--- src/rtl/instr_seq.sv ---
// instr_seq -- instruction sequencer feeding alu_mod.
//
// Holds the program counter and fetches one word per instruction from a
// synchronous instruction memory. It decodes the word into the ALU operand,
// choice and stack-control fields, then presents the result with a
// valid/stall handshake. A downstream jump request is honoured only on the
// accept cycle. Each instruction takes three cycles:
// FETCH -> DECODE -> ISSUE. The HALT_OP opcode parks the sequencer in HALT
// until reset.
//
// Ports:
//   clk, rst          clock; synchronous active-high reset
//   imem_rd           memory read strobe (FETCH only)
//   imem_addr         memory address, always shows pc
//   imem_data         instruction word, valid the cycle after imem_rd
//   stall             downstream not ready; hold the current issue
//   jmp, jmp_addr     jump request and target, used only on accept
//   op_code .. pop    decoded instruction fields (push/pop gated to ISSUE)
//   instr_addr        address of the issued instruction
//   issue_valid       decoded fields valid (ISSUE)
//   halted            HALT_OP reached
module instr_seq #(
  parameter int                WIDTH   = 8,
  parameter int                IWIDTH  = 8,
  parameter int                AWIDTH  = 6,
  parameter logic [IWIDTH-1:0] HALT_OP = 8'hFF
) (
  input  logic                          clk,
  input  logic                          rst,
  output logic                          imem_rd,
  output logic [AWIDTH-1:0]             imem_addr,
  input  logic [IWIDTH+3*WIDTH+8-1:0]   imem_data,
  input  logic                          stall,
  input  logic                          jmp,
  input  logic [AWIDTH-1:0]             jmp_addr,
  output logic [IWIDTH-1:0]             op_code,
  output logic [WIDTH-1:0]              source1,
  output logic [WIDTH-1:0]              source2,
  output logic [1:0]                    source1_choice,
  output logic [1:0]                    source2_choice,
  output logic [WIDTH-1:0]              destination,
  output logic [1:0]                    dest_choice,
  output logic                          push,
  output logic                          pop,
  output logic [AWIDTH-1:0]             instr_addr,
  output logic                          issue_valid,
  output logic                          halted
);

  typedef enum logic [1:0] {
    FETCH  = 2'd0,
    DECODE = 2'd1,
    ISSUE  = 2'd2,
    HALT   = 2'd3
  } state_t;

  // Field slices of the incoming instruction word (MSB first).
  logic [IWIDTH-1:0] w_op;
  logic [WIDTH-1:0]  w_src1;
  logic [WIDTH-1:0]  w_src2;
  logic [WIDTH-1:0]  w_dst;
  logic [1:0]        w_c1;
  logic [1:0]        w_c2;
  logic [1:0]        w_cd;
  logic              w_push;
  logic              w_pop;

  assign w_op   = imem_data[IWIDTH+3*WIDTH+7 -: IWIDTH];
  assign w_src1 = imem_data[3*WIDTH+7 -: WIDTH];
  assign w_src2 = imem_data[2*WIDTH+7 -: WIDTH];
  assign w_dst  = imem_data[WIDTH+7 -: WIDTH];
  assign w_c1   = imem_data[7:6];
  assign w_c2   = imem_data[5:4];
  assign w_cd   = imem_data[3:2];
  assign w_push = imem_data[1];
  assign w_pop  = imem_data[0];

  state_t            state_q, state_d;
  logic [AWIDTH-1:0] pc_q, pc_d;
  logic [AWIDTH-1:0] iaddr_q, iaddr_d;
  logic [IWIDTH-1:0] op_q, op_d;
  logic [WIDTH-1:0]  src1_q, src1_d;
  logic [WIDTH-1:0]  src2_q, src2_d;
  logic [WIDTH-1:0]  dst_q, dst_d;
  logic [1:0]        c1_q, c1_d;
  logic [1:0]        c2_q, c2_d;
  logic [1:0]        cd_q, cd_d;
  logic              push_q, push_d;
  logic              pop_q, pop_d;
  logic              fetch_rd;

  always_ff @(posedge clk) begin
    if (rst) begin
      state_q <= FETCH;
      pc_q    <= '0;
      iaddr_q <= '0;
      op_q    <= '0;
      src1_q  <= '0;
      src2_q  <= '0;
      dst_q   <= '0;
      c1_q    <= '0;
      c2_q    <= '0;
      cd_q    <= '0;
      push_q  <= 1'b0;
      pop_q   <= 1'b0;
    end else begin
      state_q <= state_d;
      pc_q    <= pc_d;
      iaddr_q <= iaddr_d;
      op_q    <= op_d;
      src1_q  <= src1_d;
      src2_q  <= src2_d;
      dst_q   <= dst_d;
      c1_q    <= c1_d;
      c2_q    <= c2_d;
      cd_q    <= cd_d;
      push_q  <= push_d;
      pop_q   <= pop_d;
    end
  end

  always_comb begin
    state_d     = state_q;
    pc_d        = pc_q;
    iaddr_d     = iaddr_q;
    op_d        = op_q;
    src1_d      = src1_q;
    src2_d      = src2_q;
    dst_d       = dst_q;
    c1_d        = c1_q;
    c2_d        = c2_q;
    cd_d        = cd_q;
    push_d      = push_q;
    pop_d       = pop_q;
    fetch_rd    = 1'b0;
    issue_valid = 1'b0;
    halted      = 1'b0;
    push        = 1'b0;
    pop         = 1'b0;

    case (state_q)
      FETCH: begin
        fetch_rd = 1'b1;
        state_d  = DECODE;
      end
      DECODE: begin
        if (w_op == HALT_OP) begin
          // The halt word is never issued. halted rises as soon as it is
          // seen, so the output registers keep the last issued instruction.
          halted  = 1'b1;
          state_d = HALT;
        end else begin
          op_d    = w_op;
          src1_d  = w_src1;
          src2_d  = w_src2;
          dst_d   = w_dst;
          c1_d    = w_c1;
          c2_d    = w_c2;
          cd_d    = w_cd;
          push_d  = w_push;
          pop_d   = w_pop;
          iaddr_d = pc_q;
          state_d = ISSUE;
        end
      end
      ISSUE: begin
        issue_valid = 1'b1;
        push        = push_q;
        pop         = pop_q;
        // A jump is looked at only on the accept cycle. The pc wraps
        // naturally at 2^AWIDTH.
        if (!stall) begin
          pc_d    = jmp ? jmp_addr : pc_q + AWIDTH'(1);
          state_d = FETCH;
        end
      end
      HALT: begin
        halted = 1'b1;
      end
      default: begin
        state_d = FETCH;
      end
    endcase
  end

  // The state register already sits in FETCH while reset is held. The read
  // strobe is masked by rst so that every output reads 0 during reset.
  assign imem_rd        = fetch_rd & ~rst;
  assign imem_addr      = pc_q;
  assign instr_addr     = iaddr_q;
  assign op_code        = op_q;
  assign source1        = src1_q;
  assign source2        = src2_q;
  assign destination    = dst_q;
  assign source1_choice = c1_q;
  assign source2_choice = c2_q;
  assign dest_choice    = cd_q;

endmodule

--- config.mk ---
export PLATFORM = asap7
export DESIGN_NAME = instr_seq
export DESIGN_NICKNAME = d
export VERILOG_FILES = /design/src/rtl/instr_seq.sv
export SDC_FILE = /design/constraint.sdc
export NUM_CORES = 1
export LEC_CHECK = 0
export BUFFER_PORTS_ARGS = -buffer_cell BUFx2_ASAP7_75t_R
export CAP_MARGIN = 30
export CELL_PAD_IN_SITES_DETAIL_PLACEMENT = 0
export CELL_PAD_IN_SITES_GLOBAL_PLACEMENT = 1
export CORE_MARGIN = 1.2
export CORE_UTILIZATION = 25
export CORNER = WC
export CTS_BUF_LIST = BUFx16f_ASAP7_75t_R
export DETAILED_ROUTE_END_ITERATION = 12
export PLACE_DENSITY_LB_ADDON = 0.15
export RECOVER_POWER = 100
export SLEW_MARGIN = 20
export SYNTH_ARGS = -nofsm -noshare
export SYNTH_HDL_FRONTEND = slang
export SYNTH_SLANG_ARGS = --single-unit
--- constraint.sdc ---
# times in ps, capacitances in fF
create_clock -name clk -period 420 [get_ports clk]
set_input_delay 0 -clock clk [delete_from_list [all_inputs] [get_ports clk]]
set_output_delay 0 -clock clk [all_outputs]
set_load 5 [all_outputs]
==> results.sh, run 1 <==
export IMPL_drv_cap=0
export IMPL_min_path_cells=4
export IMPL_start_kind="register"
export IMPL_max_freq_mhz=2826
export IMPL_seqPwrFrac_pct=41.6
export IMPL_pwr_share_comb_pct=21.6
export IMPL_dp_cells=495
export IMPL_r2r_slack_ps=66
export IMPL_cp_required_ps=459
export IMPL_num_rows=44
export IMPL_core_area_um2=143.1
export IMPL_skew_ps=3.165
export IMPL_syn_area_per_cell_um2=0.1153
export IMPL_vias=3060
export IMPL_layout_drive_gt1_share_pct=38.07
export IMPL_slew_headroom_pct=50.95
export IMPL_clockPowerShare_pct=36.8
export IMPL_synth_compound_area_share_pct=16.25
export IMPL_gp_congestion=0.5141
export IMPL_dr_pass1_iters=4
export IMPL_start_util_pct=25.71
export IMPL_fp_dieH_um=14.53
export IMPL_cts_buffers=5
export IMPL_clockBufferDepth=2
export IMPL_drc_errors=0
export IMPL_p_sw_share_pct=27.72
export IMPL_syn_num_nets=369
export IMPL_final_common_cell="BUFx2"
export IMPL_dp_slack_ps=63.97
export IMPL_ff2ff_path_depth=4
export IMPL_cp_arrival_ps=393
export IMPL_io_pins=105
export IMPL_period_share_pct=84.26
export IMPL_routed_via_density=5.615
export IMPL_p_leak_nw=673.0
export IMPL_cp_max_fo=31
export IMPL_h_tree_depth=2
export IMPL_ant_nets=0
export IMPL_post_dp_hpwl_um=642.1
export IMPL_setup_tns_final_ps=0
export IMPL_synth_comb_area_leader="simple AND/OR/NAND/NOR gates"
export IMPL_cts_clk_slew_worst_paths_ps=18
export IMPL_cts_num_sinks=54
export IMPL_setup_slack_ps=66.10
export IMPL_area_growth_pct=39.20
export IMPL_wl_per_cell_um=1.727
export IMPL_diodes=0
export IMPL_clk_latency_ps=57
export IMPL_syn_area_um2=36.79
export IMPL_final_cells=545
export IMPL_synth_cell_types=21
export IMPL_power_mw=0.3366
export IMPL_tightest_slew_ps=157.0
export IMPL_path_class="register to register"
export IMPL_slew_viol_final=0
export IMPL_grt_max_degree=56
export IMPL_grt_pass1_wl_mm=1.473
export IMPL_drt_iter0_drc=77
export IMPL_die_x_um=14.53
export IMPL_setup_viol=0
export IMPL_status="finished clean"
export IMPL_period_needed_ps=353.9
export IMPL_hold_viol_final=0
export IMPL_pwr_density_cell_nw_per_um2=6573
export IMPL_gr_usage_all_layers_pct=5.411
export IMPL_crit_path_end_kind="register"
export IMPL_ys_seq_elements=54
export IMPL_power_switching_mw=0.09330
export IMPL_hold_class="input port to register"
export IMPL_grt_overflow_total=0
export IMPL_irDropWorstVdd_v=0.001761
export IMPL_synth_cells=319
export IMPL_root_buffer="BUFx16f"
export IMPL_synthAdderAreaFrac_pct=0
export IMPL_portBuffers=104
export IMPL_ys_seq_area_share_pct=42.81
export IMPL_yosysWarnings=1
export IMPL_rsz0062_at_grt="false"
export IMPL_yosys_area_share_simple_pct=29.69
export IMPL_intPower_mw=0.2426
export IMPL_cts_repair_resized=0
export IMPL_layout_nets=506
export IMPL_cts_tree="done"
export IMPL_wl_um=941
export IMPL_die_area_um2=211.1
export IMPL_mostFrequentLayoutCells="BUFx2 (147), INVx1 (57), DFFHQNx1 (54)"
export IMPL_grt_pass1_vias=3041
export IMPL_synth_xor_area_share_pct=0
## power by group through the flow
stage	logic, mW	clock network [mW]	registers (mW)
final	0.0727	0.124	0.140
after global routing	0.0769	0.129	0.140
after CTS	0.0733	0.126	0.140
after detailed placement	0.0681	0	0.143
after global placement	0.0683	0	0.143
after floorplan	0.0490	0	0.143
## registers in the layout, indices dropped and copies added (netlist names)
| name | count |
|---|---|
| source2 | 8 |
| state_q | 2 |
| source2_choice | 2 |
| instr_addr | 6 |
| source1_choice | 2 |
| dest_choice | 2 |
| push_q | 1 |
| destination | 8 |
| op_code | 8 |
| source1 | 8 |
| pop_q | 1 |
| imem_addr | 6 |
## cell families after synthesis
kind of cell | count (synthesis)
buffers and inverters | 79
flip-flops | 54
AND/OR/NAND/NOR | 123
AO/OA/AOI/OAI | 63
## synth_stat cells
library cell / n / area share [%]
AND2x2: 4 / 0.95
AND3x1: 45 / 11
AND4x1: 1 / 0.28
AND4x2: 1 / 0.32
AO211x2: 1 / 0.63
AO21x1: 51 / 12
AOI211x1: 1 / 0.48
AOI21x1: 2 / 0.63
BUFx2: 19 / 3.8
BUFx3: 3 / 0.71
DFFHQNx1: 54 / 43
INVx1: 57 / 6.8
NAND2x1: 10 / 2.4
NOR2x1: 42 / 10
NOR3x1: 1 / 0.44
OA211x2: 3 / 0.95
OA21x2: 4 / 1.1
OAI21x1: 1 / 0.32
OR2x2: 1 / 0.24
OR3x1: 15 / 3.6
OR4x1: 3 / 0.83
## timing repair
action,CTS,global route
setup buffers,0,0
hold buffers,40,0
hold endpoints to repair,40,0
## through the flow
stage	area [um^2]	hold WS (ps)	util, %
2_1_floorplan	36.79	28.14	-
3_3_place_gp	45.91	54.66	32.09
3_5_place_dp	45.91	55.34	32.09
4_1_cts	50.87	1.023	35.56
5_1_grt	51.21	5.658	35.79
6_report	51.21	1.933	35.79
## layout make-up
class / count / area (um^2)
repair buffers: 152 / 11.45
inverters: 57 / 2.508
clock buffers: 6 / 1.925
fillers: 766 / 91.85
well taps: 88 / 2.566
flip-flops and latches: 54 / 15.75
clock inverters: 2 / 0.1166
multi-input cells: 186 / 16.90
## critical path: stages (launching register included)
cell	delay (ps)
DFFHQNx1	85
INVx1	51
AO211x2	84
BUFx6f	62
AND3x1	45
## layer usage
metal	up-vias	track usage [%]	routed length, um
M2	1569	11.86	406
M3	140	10.05	410
M1	1290	-	-
M5	0	2.558	59
M7	-	0	0
M4	61	2.039	64
M6	0	0	0
## path summary, 6_finish.rpt
kind | start | to
max reg2reg | state_q[1]$_SDFFE_PP0P_ | state_q[0]$_SDFFE_PP0P_
max | state_q[1]$_SDFFE_PP0P_ | state_q[0]$_SDFFE_PP0P_
min reg2reg | instr_addr[1]$_SDFFE_PP0P_ | instr_addr[1]$_SDFFE_PP0P_
min | jmp_addr[2] | imem_addr[2]$_SDFFE_PP0P_
Note: power is estimated with default switching activity, not from simulation.
==> run 2, diff against run 1 <==
Clock period 420 ps to 340 ps, I/O delays scaled along.
==> run 2 against run 1 <==
- sequential cell count did not move
- register-to-register slack worse by 44 ps
- clock-buffer cell count unchanged
- critical path depth did not move
- clock power up 23%
- non-clock buffer count is 4 higher
- final cell count rose by 0.73%
- routed wire length is 1.3% higher
- hold slack gained 3.3 ps
- setup slack lost 44 ps
- via count is 2.7% higher
==> results.sh, run 2 (synthesis results as in run 1) <==
export IMPL_post_dp_hpwl_um=664
export IMPL_status="finished clean"
export IMPL_cp_arrival_ps=355
export IMPL_layout_nets=510
export IMPL_power_mw=0.4156
export IMPL_cts_clk_slew_worst_paths_ps=18
export IMPL_dr_pass1_iters=4
export IMPL_gr_usage_all_layers_pct=5.602
export IMPL_final_common_cell="BUFx2"
export IMPL_setup_viol=0
export IMPL_root_buffer="BUFx16f"
export IMPL_path_class="register to register"
export IMPL_dp_slack_ps=14.32
export IMPL_grt_overflow_total=0
export IMPL_pwr_density_cell_nw_per_um2=8071
export IMPL_power_switching_mw=0.1146
export IMPL_wl_um=953
export IMPL_start_kind="register"
export IMPL_clk_latency_ps=57
export IMPL_wl_per_cell_um=1.736
export IMPL_hold_viol_final=0
export IMPL_pwr_share_comb_pct=21.9
export IMPL_cp_max_fo=18
export IMPL_skew_ps=2.899
export IMPL_cts_tree="done"
export IMPL_design_area_um2=51.50
export IMPL_slew_headroom_pct=41.72
export IMPL_mostFrequentLayoutCells="BUFx2 (150), INVx1 (55), DFFHQNx1 (54)"
export IMPL_postPlaceCellArea_um2=46.47
export IMPL_crit_path_end_kind="register"
export IMPL_seqPwrFrac_pct=41.5
export IMPL_p_sw_share_pct=27.58
export IMPL_diodes=0
export IMPL_slew_viol_final=0
export IMPL_tightest_slew_ps=186.5
export IMPL_num_rows=44
export IMPL_routed_via_density=5.725
export IMPL_multiInputGateArea_um2=16.90
export IMPL_rsz0062_at_grt="false"
export IMPL_hold_class="input port to register"
export IMPL_grt_pass1_wl_mm=1.508
export IMPL_grt_pass1_vias=3105
export IMPL_cts_buffers=5
export IMPL_setup_slack_ps=22.51
export IMPL_final_cells=549
export IMPL_vias=3143
export IMPL_area_growth_pct=39.99
export IMPL_register_area_um2=15.75
export IMPL_fp_dieH_um=14.53
export IMPL_p_leak_nw=679.8
export IMPL_irDropWorstVdd_v=0.002493
export IMPL_clockPowerShare_pct=36.6
export IMPL_start_util_pct=25.71
export IMPL_io_pins=105
export IMPL_drv_cap=0
export IMPL_fill_cells=780
export IMPL_grt_max_degree=56
export IMPL_ant_nets=0
export IMPL_cp_required_ps=378
export IMPL_intPower_mw=0.3003
export IMPL_period_share_pct=93.38
export IMPL_layout_drive_gt1_share_pct=39.05
export IMPL_setup_tns_final_ps=0
export IMPL_clockBufferDepth=2
export IMPL_h_tree_depth=2
export IMPL_dp_cells=500
export IMPL_core_area_um2=143.1
export IMPL_period_needed_ps=317.5
export IMPL_gp_congestion=0.5184
export IMPL_drt_iter0_drc=50
export IMPL_cts_num_sinks=54
export IMPL_die_x_um=14.53
export IMPL_drc_errors=0
export IMPL_die_area_um2=211.1
export IMPL_max_freq_mhz=3150
export IMPL_portBuffers=104
## run 2: cell count changes in the layout (fill, tap and decap cells not counted), sizes merged
cell  delta
BUF      +4
## run 2: what timing repair did
item                                    4_1_cts  5_1_grt
setup buffers                                 0        0
resized for setup                             0        0
hold buffers                                 41        0
endpoints found under the hold margin        41        0
endpoints found under the setup margin        0        0
## run 2: stage by stage
| stage | util (%) | hold WS (ps) |
|---|---|---|
| floorplan | - | 28.14 |
| global placement | 32.48 | 54.41 |
| detailed placement | 32.48 | 55.28 |
| CTS | 36.00 | 3.651 |
| global route | 36.00 | 6.305 |
| finish | 36.00 | 5.215 |
## run 2: layout make-up
class | count | area share [%]
clock buffers | 6 | 3.737
clock inverters | 2 | 0.2265
multi-input cells | 186 | 32.81
repair buffers | 156 | 22.76
flip-flops and latches | 54 | 30.58
well taps | 88 | 4.983
inverters | 57 | 4.898
## run 2: metal layers
layer	up-vias	track usage, %	routed length, um
M1	1298	-	-
M2	1621	13.53	426
M3	164	9.273	394
M4	60	2.151	73
M5	0	2.694	59
M6	0	0	0
M7	-	0	0
## run 2: path summary, 6_finish.rpt
kind / start / end / slack, ps / cells after the start
worst min-delay path: jmp_addr[4] / imem_addr[4]$_SDFFE_PP0P_ / 5 / 4
worst min register to register: instr_addr[2]$_SDFFE_PP0P_ / instr_addr[2]$_SDFFE_PP0P_ / 95 / 2
worst max-delay path: state_q[1]$_SDFFE_PP0P_ / source2_choice[0]$_SDFFE_PP0P_ / 23 / 4
worst max register to register: state_q[1]$_SDFFE_PP0P_ / source2_choice[0]$_SDFFE_PP0P_ / 23 / 4
## run 2: power groups by stage
stage	clock [mW]	sequential [mW]	combinational (mW)
2_1_floorplan	0	0.176	0.0607
3_3_place_gp	0	0.177	0.0861
3_5_place_dp	0	0.177	0.0858
4_1_cts	0.155	0.173	0.0923
5_1_grt	0.160	0.173	0.0963
6_report	0.152	0.173	0.0910
## run 2: worst max-delay path, cell delays in order (launching register included)
cell and delay [ps]:
DFFHQNx1 84, INVx2 33, AO211x2 88, BUFx6f 56, AO21x1 31
